`config.mk`:
```
export PLATFORM = asap7
export DESIGN_NAME = regfile_dump_unit_flat
export DESIGN_NICKNAME = d
export VERILOG_FILES = /design/src/rtl/regfile_dump_unit_if.sv /design/src/rtl/regfile_dump_unit.sv /design/src/flat_wrapper.sv
export SDC_FILE = /design/constraint.sdc
export NUM_CORES = 1
export LEC_CHECK = 0
export ABC_AREA = 1
export BUFFER_PORTS_ARGS = -buffer_cell BUFx4_ASAP7_75t_R
export CELL_PAD_IN_SITES_DETAIL_PLACEMENT = 1
export CELL_PAD_IN_SITES_GLOBAL_PLACEMENT = 1
export CORE_MARGIN = 2.5
export CORE_UTILIZATION = 39
export CORNER = TC
export DETAILED_ROUTE_END_ITERATION = 8
export GPL_ROUTABILITY_DRIVEN = 1
export PLACE_DENSITY_LB_ADDON = 0.1
export SYNTH_ARGS = -nofsm -noshare
export SYNTH_HDL_FRONTEND = slang
export SYNTH_SLANG_ARGS = --single-unit
```
`constraint.sdc`:
```
# times in ps, capacitances in fF
create_clock -name clk -period 250 [get_ports clk]
set_clock_uncertainty 5 [all_clocks]
set_input_delay 50 -clock clk [delete_from_list [all_inputs] [get_ports clk]]
set_output_delay 50 -clock clk [all_outputs]
set_load 1 [all_outputs]
```
`src/rtl/regfile_dump_unit_if.sv`:
```
// Dump-unit bus: RegisterFile read port plus the valid/ready dump stream.
// The master side is the dump unit; the slave side is the register file and the consumer.
interface regfile_dump_unit_if #(
   parameter int unsigned DATA_WIDTH = 32,
   parameter int unsigned ADDR_WIDTH = 5
);
   logic [ADDR_WIDTH-1:0] rfReadAddr;
   logic [DATA_WIDTH-1:0] rfReadData;
   logic                  dumpValid;
   logic                  dumpReady;
   logic [DATA_WIDTH-1:0] dumpData;
   logic [ADDR_WIDTH:0]   dumpIndex;

   modport master (
      output rfReadAddr,
      input  rfReadData,
      output dumpValid,
      input  dumpReady,
      output dumpData,
      output dumpIndex
   );

   modport slave (
      input  rfReadAddr,
      output rfReadData,
      input  dumpValid,
      output dumpReady,
      input  dumpData,
      input  dumpIndex
   );
endinterface

```
`src/rtl/regfile_dump_unit.sv`:
```
// Walks x0..x(REG_NUM-1) through one RegisterFile read port and streams each value out.
// Define REGFILE_DUMP_CHECKSUM_EN to append an XOR checksum word (dumpIndex == REG_NUM).
module regfile_dump_unit #(
   parameter int unsigned DATA_WIDTH = 32,
   parameter int unsigned REG_NUM    = 32,
   parameter int unsigned ADDR_WIDTH = 5
) (
   input  logic                clk,
   input  logic                reset,
   input  logic                start,
   regfile_dump_unit_if.master bus,
   output logic                busy,
   output logic                done
);

`ifdef REGFILE_DUMP_CHECKSUM_EN
   typedef enum logic [2:0] {StIdle, StRead, StSend, StCsum, StDone} state_e;
`else
   typedef enum logic [2:0] {StIdle, StRead, StSend, StDone} state_e;
`endif

   localparam logic [ADDR_WIDTH-1:0] LastIdx = ADDR_WIDTH'(REG_NUM - 1);
   localparam logic [ADDR_WIDTH-1:0] IdxOne  = ADDR_WIDTH'(1);

   state_e                stateQ, stateD;
   logic [ADDR_WIDTH-1:0] idxQ, idxD;
   logic [DATA_WIDTH-1:0] dataQ, dataD;
   logic [ADDR_WIDTH:0]   indexQ, indexD;
`ifdef REGFILE_DUMP_CHECKSUM_EN
   localparam logic [ADDR_WIDTH:0] CsumIdx = (ADDR_WIDTH + 1)'(REG_NUM);
   logic [DATA_WIDTH-1:0] checksumQ, checksumD;
`endif

   always_comb begin
      stateD = stateQ;
      idxD   = idxQ;
      dataD  = dataQ;
      indexD = indexQ;
`ifdef REGFILE_DUMP_CHECKSUM_EN
      checksumD = checksumQ;
`endif
      unique case (stateQ)
         StIdle: begin
            if (start) begin
               stateD = StRead;
               idxD   = '0;
`ifdef REGFILE_DUMP_CHECKSUM_EN
               checksumD = '0;
`endif
            end
         end
         StRead: begin
            dataD  = bus.rfReadData;
            indexD = {1'b0, idxQ};
            stateD = StSend;
         end
         StSend: begin
            if (bus.dumpReady) begin
`ifdef REGFILE_DUMP_CHECKSUM_EN
               checksumD = checksumQ ^ dataQ;
`endif
               if (idxQ == LastIdx) begin
`ifdef REGFILE_DUMP_CHECKSUM_EN
                  // Checksum word reuses the output register so dumpData stays registered.
                  stateD = StCsum;
                  dataD  = checksumQ ^ dataQ;
                  indexD = CsumIdx;
`else
                  stateD = StDone;
`endif
               end else begin
                  idxD   = idxQ + IdxOne;
                  stateD = StRead;
               end
            end
         end
`ifdef REGFILE_DUMP_CHECKSUM_EN
         StCsum: begin
            if (bus.dumpReady) stateD = StDone;
         end
`endif
         StDone:  stateD = StIdle;
         default: stateD = StIdle;
      endcase
   end

   always_ff @(posedge clk) begin
      if (reset) begin
         stateQ <= StIdle;
         idxQ   <= '0;
         dataQ  <= '0;
         indexQ <= '0;
`ifdef REGFILE_DUMP_CHECKSUM_EN
         checksumQ <= '0;
`endif
      end else begin
         stateQ <= stateD;
         idxQ   <= idxD;
         dataQ  <= dataD;
         indexQ <= indexD;
`ifdef REGFILE_DUMP_CHECKSUM_EN
         checksumQ <= checksumD;
`endif
      end
   end

   // Read address follows idx directly, so it holds the last index outside READ.
   assign bus.rfReadAddr = idxQ;
   assign bus.dumpData   = dataQ;
   assign bus.dumpIndex  = indexQ;
`ifdef REGFILE_DUMP_CHECKSUM_EN
   assign bus.dumpValid  = (stateQ == StSend) || (stateQ == StCsum);
`else
   assign bus.dumpValid  = (stateQ == StSend);
`endif
   assign busy = (stateQ != StIdle);
   assign done = (stateQ == StDone);

endmodule
```
`src/flat_wrapper.sv`:
```
// flat-port wrapper written by rule: the top's interface ports become plain ports
module regfile_dump_unit_flat 
#(
   parameter int unsigned DATA_WIDTH = 32,
   parameter int unsigned REG_NUM    = 32,
   parameter int unsigned ADDR_WIDTH = 5
)
  (clk, reset, start, busy, done, bus_rfReadAddr, bus_rfReadData, bus_dumpValid, bus_dumpReady, bus_dumpData, bus_dumpIndex);
  regfile_dump_unit_if #(.DATA_WIDTH(DATA_WIDTH), .ADDR_WIDTH(ADDR_WIDTH)) bus_i ();
  input  logic clk;
  input  logic reset;
  input  logic start;
  output logic busy;
  output logic done;
  output wire logic [$bits(bus_i.rfReadAddr)-1:0] bus_rfReadAddr;
  input wire logic [$bits(bus_i.rfReadData)-1:0] bus_rfReadData;
  output wire logic [$bits(bus_i.dumpValid)-1:0] bus_dumpValid;
  input wire logic [$bits(bus_i.dumpReady)-1:0] bus_dumpReady;
  output wire logic [$bits(bus_i.dumpData)-1:0] bus_dumpData;
  output wire logic [$bits(bus_i.dumpIndex)-1:0] bus_dumpIndex;
  assign bus_rfReadAddr = bus_i.rfReadAddr;
  assign bus_i.rfReadData = bus_rfReadData;
  assign bus_dumpValid = bus_i.dumpValid;
  assign bus_i.dumpReady = bus_dumpReady;
  assign bus_dumpData = bus_i.dumpData;
  assign bus_dumpIndex = bus_i.dumpIndex;
  regfile_dump_unit #(.DATA_WIDTH(DATA_WIDTH), .REG_NUM(REG_NUM), .ADDR_WIDTH(ADDR_WIDTH)) u_core (.clk(clk), .reset(reset), .start(start), .bus(bus_i), .busy(busy), .done(done));
endmodule
```
==> results of run 1 <==
per-stage QoR:
stage	area, um2	setup TNS (ps)
finish	41.1	-1.48
global route	41.1	-19.7
CTS	40.1	-11.0
detailed placement	38.6	0
global placement	38.6	0
floorplan	29.7	0
critical path, stage by stage (launching register included):
cell and delay, ps:
DFFHQNx1 79, BUFx6f 32, NAND2x2 12, BUFx6f 17
synthesized netlist by cell type, drive strengths merged:
| master | number | share of area (%) |
|---|---|---|
| OA21 | 74 | 25 |
| INV | 48 | 7.6 |
| DFFHQN | 44 | 43 |
| BUF | 15 | 7.1 |
| NAND2 | 13 | 4.2 |
| NOR2 | 8 | 2.7 |
| OAI21 | 7 | 2.7 |
| AOI21 | 6 | 2.4 |
| NAND3 | 4 | 2.6 |
| AND3 | 3 | 0.88 |
| AND2 | 2 | 0.59 |
| NOR3 | 1 | 0.54 |
| TIELO | 1 | 0.15 |
state kept, by name, indices dropped and copies added, names as in the netlist:
| name | count |
|---|---|
| u_core.bus.dumpIndex | 5 |
| u_core.stateQ | 2 |
| u_core.bus.dumpData | 32 |
| u_core.bus.rfReadAddr | 5 |
cell type report:
type	count	share of cell area, %
clock buffer	8	2.16
inverter	48	5.53
multi-input combinational	118	30.7
sequential	44	31.2
tap	62	4.40
tie	1	0.106
timing repair buffer	104	25.9
kinds of logic (layout without fill, tap and decap cells):
family / after synthesis / count (layout) / share of synthesized area, %
AOI/OAI and AO/OA: 87 / 87 / 30.5
buffers and inverters: 63 / 160 / 14.6
DFF: 44 / 44 / 43.2
and+or+nand+nor: 31 / 31 / 11.6
other: 1 / 1 / 0.147
worst paths after layout:
path                                                              end  slack (ps)  cells past startpoint
worst max-delay path                                             busy          -1                      3
worst min-delay path            u_core.bus.rfReadAddr[1]$_SDFFE_PP0P_          18                      3
worst max register to register  u_core.bus.rfReadAddr[0]$_SDFFE_PP0P_           2                      7
worst min register to register    u_core.bus.dumpData[4]$_SDFFE_PP0P_          60                      2
power groups by stage:
stage / combinational (mW) / sequential, mW / clock, mW
final: 0.129 / 0.235 / 0.129
after global routing: 0.137 / 0.235 / 0.137
after CTS: 0.125 / 0.235 / 0.131
after detailed placement: 0.121 / 0.245 / 0
after global placement: 0.121 / 0.244 / 0
after floorplan: 0.0779 / 0.244 / 0
metal layers:
| metal | global-route usage, % | wire length (um) |
|---|---|---|
| M7 | 0 | 0 |
| M6 | 0 | 0 |
| M5 | 3.07 | 79 |
| M4 | 3.03 | 83 |
| M3 | 8.95 | 361 |
| M2 | 9.24 | 281 |
timing repair:
action | CTS | global route
hold buffers | 0 | 1
endpoints found under the hold margin | 0 | 2
setup endpoints to repair | 6 | 5
pin swaps | 0 | 2
gates resized for setup | 6 | 7
setup buffers | 5 | 8
==> impl_metrics.tcl, run 1 <==
set metrics [dict create \
    fin_ws_ps -1.48 \
    die_y_um 13.7 \
    grt_max_degree 30 \
    total_power_mw 0.493 \
    drv_cap 0 \
    track_usage_pct 4.91 \
    worst_pin_slew_ps 63.5 \
    fp.dieArea_um2 189 \
    timing.final.max_slew_violations 0 \
    vdd_drop_max_uv 2820 \
    htreeDepth 2 \
    leakage_nw 42.7 \
    worstSetupStartpointType "flop" \
    slew-limit-headroom_pct 80.2 \
    yosys_warnings 1 \
    clk_latency_ps 56 \
    dpl.hpwl_um 615 \
    hold_start "reset" \
    drc 0 \
    place_inst 363 \
    rows 31 \
    place.gp.congestion 0.502 \
    p_int_mw 0.368 \
    grt_first_pass_wirelength_um 1180 \
    crit_path_max_fanout 4 \
    most-common-layout-cells "77 x BUFx4, 74 x OA21x2, 44 x DFFHQNx1" \
    first_pass_iters 2 \
    hp-class "in -> reg" \
    cts_tree "built" \
    vias_per_cell 5.76 \
    clkPwrFrac_pct 26.2 \
    crit_start "u_core.stateQ[0]$_SDFFE_PP0P_" \
    numPortBuffers 80 \
    grt_pass1_vias 2188 \
    overflow 0 \
    layout_min_cycle_time_ps 251 \
    area_growth_pct 38.3 \
    critPathKind "reg -> out" \
    period_share_pct 101 \
    swShare_pct 25.3 \
    hold_violations 0 \
    core_um2 72.3 \
    ys_ff_latch 44 \
    violations "setup timing" \
    p_switching_mw 0.125 \
    multi_input_area_um2 12.6 \
    clock_path_buffers 2 \
    synth_area_um2 29.7 \
    cts_buffers 5 \
    rsz0062_at_grt "true" \
    power_frac_comb_pct 26.2 \
    crit_path_end_kind "output port" \
    die_w_um 13.7 \
    max_freq_mhz 3980 \
    final_cells 385 \
    power.density_mw_per_mm2 12000 \
    whs_ps 17.5 \
    synth_area_per_cell_um2 0.132 \
    synthDistinctLibCells 21 \
    status "complete, but fails checks" \
    wl_per_cell_um 2.09 \
    synthCells 226 \
    final_util_pct 56.9 \
    dpl_worst_slack_ps 18.8 \
    ios 82 \
    fill_cells 539 \
    final_common_cell "BUFx4" \
    drtIter0Drc 29 \
    critPathRequiredTime_ps 195 \
    diodes 0 \
    ant_nets 0 \
    cts_sinks 44 \
    fin_nets 358 \
    r2r-start "u_core.stateQ[0]$_SDFFE_PP0P_" \
    drt_wl_total_um 805 \
    via_count 2217 \
    root_buffer "BUFx2" \
    yosysSeqAreaShare_pct 43.2 \
    power_frac_seq_pct 47.6 \
    synth_nets 262 \
    setup_viol 1 \
    start_util_pct 41.1 \
    layout.area.seq_um2 12.8 \
    drive_above_1_share_pct 62.2 \
    arrival_ps 196 \
    clk_pin_slew_ps 43 \
]
Note: power is estimated with default switching activity, not from simulation.
==> run 2: changes to the inputs <==
--- a/config.mk
+++ b/config.mk
@@ -8,9 +8,9 @@
 export ABC_AREA = 1
 export BUFFER_PORTS_ARGS = -buffer_cell BUFx4_ASAP7_75t_R
 export CELL_PAD_IN_SITES_DETAIL_PLACEMENT = 1
-export CELL_PAD_IN_SITES_GLOBAL_PLACEMENT = 1
+export CELL_PAD_IN_SITES_GLOBAL_PLACEMENT = 2
 export CORE_MARGIN = 2.5
-export CORE_UTILIZATION = 39
+export CORE_UTILIZATION = 31
 export CORNER = TC
 export DETAILED_ROUTE_END_ITERATION = 8
 export GPL_ROUTABILITY_DRIVEN = 1
==> run 2 against run 1 <==
Compared with the run above: the flow now finishes without violations; worst setup slack improved by 2.7 ps; critical path type is now reg -> reg; cell area is 0.46% higher; fmax up 1.1%; total power shrank 4.7%; first-iteration DRC count fell by 41%; routed wire length shrank 6.0%; combinational power about the same; cell count up 1.8%; sequential power is essentially flat.
==> impl_metrics.tcl, run 2 (synthesized netlist as in run 1, its figures left out) <==
set metrics [dict create \
    status "finished, final reports clean" \
    ios 82 \
    hp-class "in -> reg" \
    largest_reg_flops 32 \
    grt_pass1_vias 2123 \
    crit_path_max_fanout 5 \
    via_count 2138 \
    stdcell_area_um2 41.3 \
    overflow 0 \
    vias_per_cell 5.45 \
    slew-limit-headroom_pct 81.8 \
    htreeDepth 2 \
    critPathKind "reg -> reg" \
    hold_violations 0 \
    path_common_cell "BUFx3" \
    worstPathCellList "BUFx6f -> BUFx3 -> NAND2x2 -> OAI21x1 -> BUFx3 -> NAND3x1 -> AOI21x1" \
    fill_cells 643 \
    swShare_pct 25.8 \
    track_usage_pct 4.29 \
    fin_nets 358 \
    p_switching_mw 0.121 \
    whs_ps 4.59 \
    grt_max_degree 29 \
    layout.area.seq_um2 12.8 \
    critPathTopFamily "buffers and inverters" \
    rows 35 \
    worst_path_max_delay_cell "DFFHQNx1" \
    clock_path_buffers 2 \
    critPathRequiredTime_ps 285 \
    vdd_drop_max_uv 2350 \
    cts_tree "built" \
    cts_sinks 44 \
    start_util_pct 32.4 \
    cp_num_buf_inv 3 \
    max_freq_mhz 4020 \
    ant_nets 0 \
    wl_per_cell_um 1.93 \
    fp.dieArea_um2 219 \
    drv_cap 0 \
    core_um2 91.9 \
    diodes 0 \
    crit_path_end_kind "flop" \
    final_cells 392 \
    m2_length_um 286 \
    arrival_ps 284 \
    power_frac_comb_pct 27.4 \
    m3_length_um 309 \
    power_frac_seq_pct 49.9 \
    p_int_mw 0.349 \
    drt_wl_total_um 757 \
    place.gp.congestion 0.504 \
    die_w_um 14.8 \
    numPortBuffers 80 \
    layout_min_cycle_time_ps 249 \
    final_common_cell "BUFx4" \
    worstSetupStartpointType "flop" \
    rsz0062_at_grt "true" \
    clk_latency_ps 55 \
    cts_buffers 5 \
    area_growth_pct 38.9 \
    drive_above_1_share_pct 62.4 \
    m4WireLength_um 95 \
    placed_cell_area_um2 38.9 \
    leakage_nw 42.9 \
    root_buffer "BUFx2" \
    clkPwrFrac_pct 22.7 \
    first_pass_iters 2 \
    period_share_pct 99.5 \
    drtIter0Drc 17 \
    holdBufCountCts 0 \
    clk_pin_slew_ps 40 \
    place_inst 370 \
    most-common-layout-cells "77 x BUFx4, 74 x OA21x2, 43 x DFFHQNx1" \
    slowest_delay_ps 79 \
    dpl.hpwl_um 600 \
    multi_input_area_um2 12.6 \
    timing.final.max_slew_violations 0 \
    die_y_um 14.8 \
    grt_first_pass_wirelength_um 1160 \
    drc 0 \
    total_power_mw 0.470 \
    power.density_mw_per_mm2 11400 \
    setup_viol 0 \
    worst_pin_slew_ps 58.3 \
]
==> run 2: stage by stage <==
| step | utilization, % | setup TNS [ps] | setup slack, ps |
|---|---|---|---|
| 6_report | 45.0 | 0 | 1.23 |
| 5_1_grt | 45.0 | -28.0 | -6.06 |
| 2_1_floorplan | - | 0 | 41.1 |
| 3_3_place_gp | 42.3 | 0 | 22.6 |
| 3_5_place_dp | 42.3 | 0 | 20.1 |
| 4_1_cts | 43.6 | -3.44 | -1.43 |
==> run 2: path summary, 6_finish.rpt <==
path,start,end,slack (ps),cells after the start
setup / recovery,u_core.stateQ[0]$_SDFFE_PP0P_,u_core.bus.rfReadAddr[1]$_SDFFE_PP0P_,1,7
hold / removal,reset,u_core.stateQ[1]$_SDFFE_PP0P_,5,2
setup reg to reg,u_core.stateQ[0]$_SDFFE_PP0P_,u_core.bus.rfReadAddr[1]$_SDFFE_PP0P_,1,7
hold reg to reg,u_core.bus.dumpData[10]$_SDFFE_PP0P_,u_core.bus.dumpData[10]$_SDFFE_PP0P_,60,2
==> run 2: cell type report <==
cell class              count  share of cell area [%]
tie cells                   1                   0.106
clock buffers               7                    1.55
repair buffers            104                    26.2
flip-flops and latches     44                    31.1
well taps                  70                    4.94
inverters                  48                    5.51
multi-input cells         118                    30.6
==> run 2: repair_timing <==
item / CTS / global route
endpoints found under the setup margin: 6 / 18
pin swaps: 1 / 2
setup buffers: 4 / 11
resized for setup: 9 / 6
==> run 2: power groups by stage <==
stage               clock, mW  combinational [mW]  sequential [mW]
floorplan                   0              0.0779            0.244
global placement            0               0.121            0.244
detailed placement          0               0.122            0.244
CTS                     0.110               0.125            0.235
global route            0.114               0.137            0.235
finish                  0.107               0.129            0.235
==> run 2: routing by layer <==
| metal | vias up | part of all wire, % | track usage [%] |
|---|---|---|---|
| M2 | 1082 | 38 | 8.67 |
| M3 | 105 | 41 | 7.47 |
| M4 | 54 | 13 | 3.00 |
| M6 | 0 | 0 | 0 |
| M7 | - | 0 | 0 |
| M1 | 897 | - | - |
| M5 | 0 | 8.7 | 2.07 |
==> run 3: changes to the inputs <==
--- a/config.mk
+++ b/config.mk
@@ -14,7 +14,7 @@
 export CORNER = TC
 export DETAILED_ROUTE_END_ITERATION = 8
 export GPL_ROUTABILITY_DRIVEN = 1
-export PLACE_DENSITY_LB_ADDON = 0.1
+export PLACE_DENSITY = 0.84
 export SYNTH_ARGS = -nofsm -noshare
 export SYNTH_HDL_FRONTEND = slang
 export SYNTH_SLANG_ARGS = --single-unit
==> run 3 against run 2 <==
Compared with the run above: cell count shrank 2.0%; sequential power is essentially flat; sequential cell count is the same; worst setup slack gained 2.8 ps; critical path type is now reg -> out.
==> impl_metrics.tcl, run 3 (synthesized netlist as in run 1, its figures left out) <==
set metrics [dict create \
    status "finished, final reports clean" \
    arrival_ps 191 \
    track_usage_pct 4.26 \
    diodes 0 \
    m3_length_um 288 \
    cts_tree "built" \
    worst_path_max_delay_cell "DFFHQNx1" \
    path_common_cell "BUFx6f" \
    ff2ff_path_depth 7 \
    drv_cap 0 \
    final_util_pct 44.0 \
    grt_max_degree 38 \
    place.gp.congestion 0.492 \
    ios 82 \
    critPathRequiredTime_ps 195 \
    grt_pass1_vias 2117 \
    area_growth_pct 36.0 \
    final_common_cell "BUFx4" \
    wl_per_cell_um 1.99 \
    clock_path_buffers 2 \
    m2_length_um 330 \
    cts_sinks 44 \
    timing.final.max_slew_violations 0 \
    m4WireLength_um 84 \
    max_freq_mhz 4060 \
    r2r_slack_ps 8 \
    largest_reg_flops 32 \
    core_um2 91.9 \
    via_count 2168 \
    fp.dieArea_um2 219 \
    vdd_drop_max_uv 2530 \
    vias_per_cell 5.65 \
    crit_path_end_kind "output port" \
    grt_first_pass_wirelength_um 1160 \
    hp-class "in -> reg" \
    crit_path_max_fanout 4 \
    slew-limit-headroom_pct 76.3 \
    die_w_um 14.8 \
    drt_wl_total_um 766 \
    worst_pin_slew_ps 75.9 \
    rsz0062_at_grt "true" \
    setup_tns_ps 0 \
    layout_min_cycle_time_ps 246 \
    root_buffer "BUFx2" \
    holdBufCountCts 0 \
    overflow 0 \
    rows 35 \
    worstPathCellList "BUFx6f -> NAND2x2 -> BUFx6f" \
    hold_violations 0 \
    drtIter0Drc 40 \
    worstSetupStartpointType "flop" \
    r2r-start "u_core.stateQ[0]$_SDFFE_PP0P_" \
    cp-endpoint "busy" \
    r2r-end "u_core.bus.rfReadAddr[0]$_SDFFE_PP0P_" \
    whs_ps 5.31 \
    dpl.hpwl_um 595 \
    cts_buffers 5 \
    power.density_mw_per_mm2 10900 \
    most-common-layout-cells "77 x BUFx4, 74 x OA21x2, 44 x DFFHQNx1" \
    leakage_nw 41.5 \
    drc 0 \
    clk_pin_slew_ps 37 \
    place_inst 368 \
    period_share_pct 98.4 \
    fin_nets 352 \
    numPortBuffers 80 \
    clk_latency_ps 53 \
    drive_above_1_share_pct 60.8 \
    slowest_delay_ps 76 \
    crit_start "u_core.stateQ[0]$_SDFFE_PP0P_" \
    final_cells 384 \
    ant_nets 0 \
    htreeDepth 2 \
    setup_viol 0 \
    critPathKind "reg -> out" \
    first_pass_iters 2 \
    die_y_um 14.8 \
    start_util_pct 32.4 \
]
[run 3: changes by cell type in the layout (fill, tap and decap cells not counted)]
cell      previous run  this run
BUFx10               1         0
DFFHQNx2             1         0
BUFx2                6         5
INVx1               42        43
INVx2                4         3
BUFx4f               1         0
DFFHQNx1            43        44
BUFx3               16        11
[run 3: final cells by class]
type                            count  area, um2
Clock buffer                        5      0.365
Tie cell                            1     0.0437
Inverter                           48       2.26
Sequential cell                    44       12.8
Multi-Input combinational cell    118       12.6
Tap cell                           70       2.04
Fill cell                         601       51.4
Timing Repair Buffer               98       10.3
[run 3: per-stage QoR]
stage	setup slack [ps]	instance area (um2)	total power, mW
final	3.98	40.4	0.442
after CTS	-1.12	39.7	0.445
after floorplan	41.1	29.7	0.321
after detailed placement	20.7	38.7	0.365
after global routing	-5.42	40.4	0.458
after global placement	23.5	38.7	0.364
[run 3: where the power goes]
part	leakage, nW	internal, mW	switching (mW)	total, mW
clock network	0.341	0.0208	0.0605	0.0814
logic	31.4	0.0755	0.0506	0.126
registers	9.83	0.230	0.00504	0.235
total	41.5	0.326	0.116	0.442
[run 3: per-layer routing]
| layer | part of all wire, % | GRT usage (%) | up-vias |
|---|---|---|---|
| M1 | - | - | 883 |
| M4 | 11 | 2.51 | 50 |
| M2 | 43 | 9.47 | 1131 |
| M6 | 0 | 0 | 0 |
| M7 | 0 | 0 | - |
| M3 | 38 | 7.04 | 102 |
| M5 | 8.4 | 2.07 | 2 |
[run 3: worst min-delay path by stage]
| stage | slack (ps) | startpoint | depth (start not counted) | end |
|---|---|---|---|---|
| 2_1_floorplan | 61 | start | 2 | u_core.bus.rfReadAddr[4]$_SDFFE_PP0P_ |
| 3_3_place_gp | 62 | u_core.bus.dumpData[14]$_SDFFE_PP0P_ | 2 | u_core.bus.dumpData[14]$_SDFFE_PP0P_ |
| 3_5_place_dp | 62 | u_core.bus.dumpData[16]$_SDFFE_PP0P_ | 2 | u_core.bus.dumpData[16]$_SDFFE_PP0P_ |
| 4_1_cts | 2 | reset | 2 | u_core.bus.rfReadAddr[2]$_SDFFE_PP0P_ |
| 5_1_grt | 1 | reset | 2 | u_core.bus.rfReadAddr[2]$_SDFFE_PP0P_ |
| 6_report | 5 | reset | 2 | u_core.bus.rfReadAddr[2]$_SDFFE_PP0P_ |
[run 3: critical path: cells and delay by family, from the launching register on]
family	cells	cell delay, ps
buf+inv	2	49
simple gates	1	12
flops	1	76
[run 3: repair_timing]
item | CTS | global route
setup endpoints to repair | 6 | 7
gates cloned | 0 | 0
endpoints found under the hold margin | 0 | 0
setup buffers | 5 | 6
resized for setup | 8 | 4
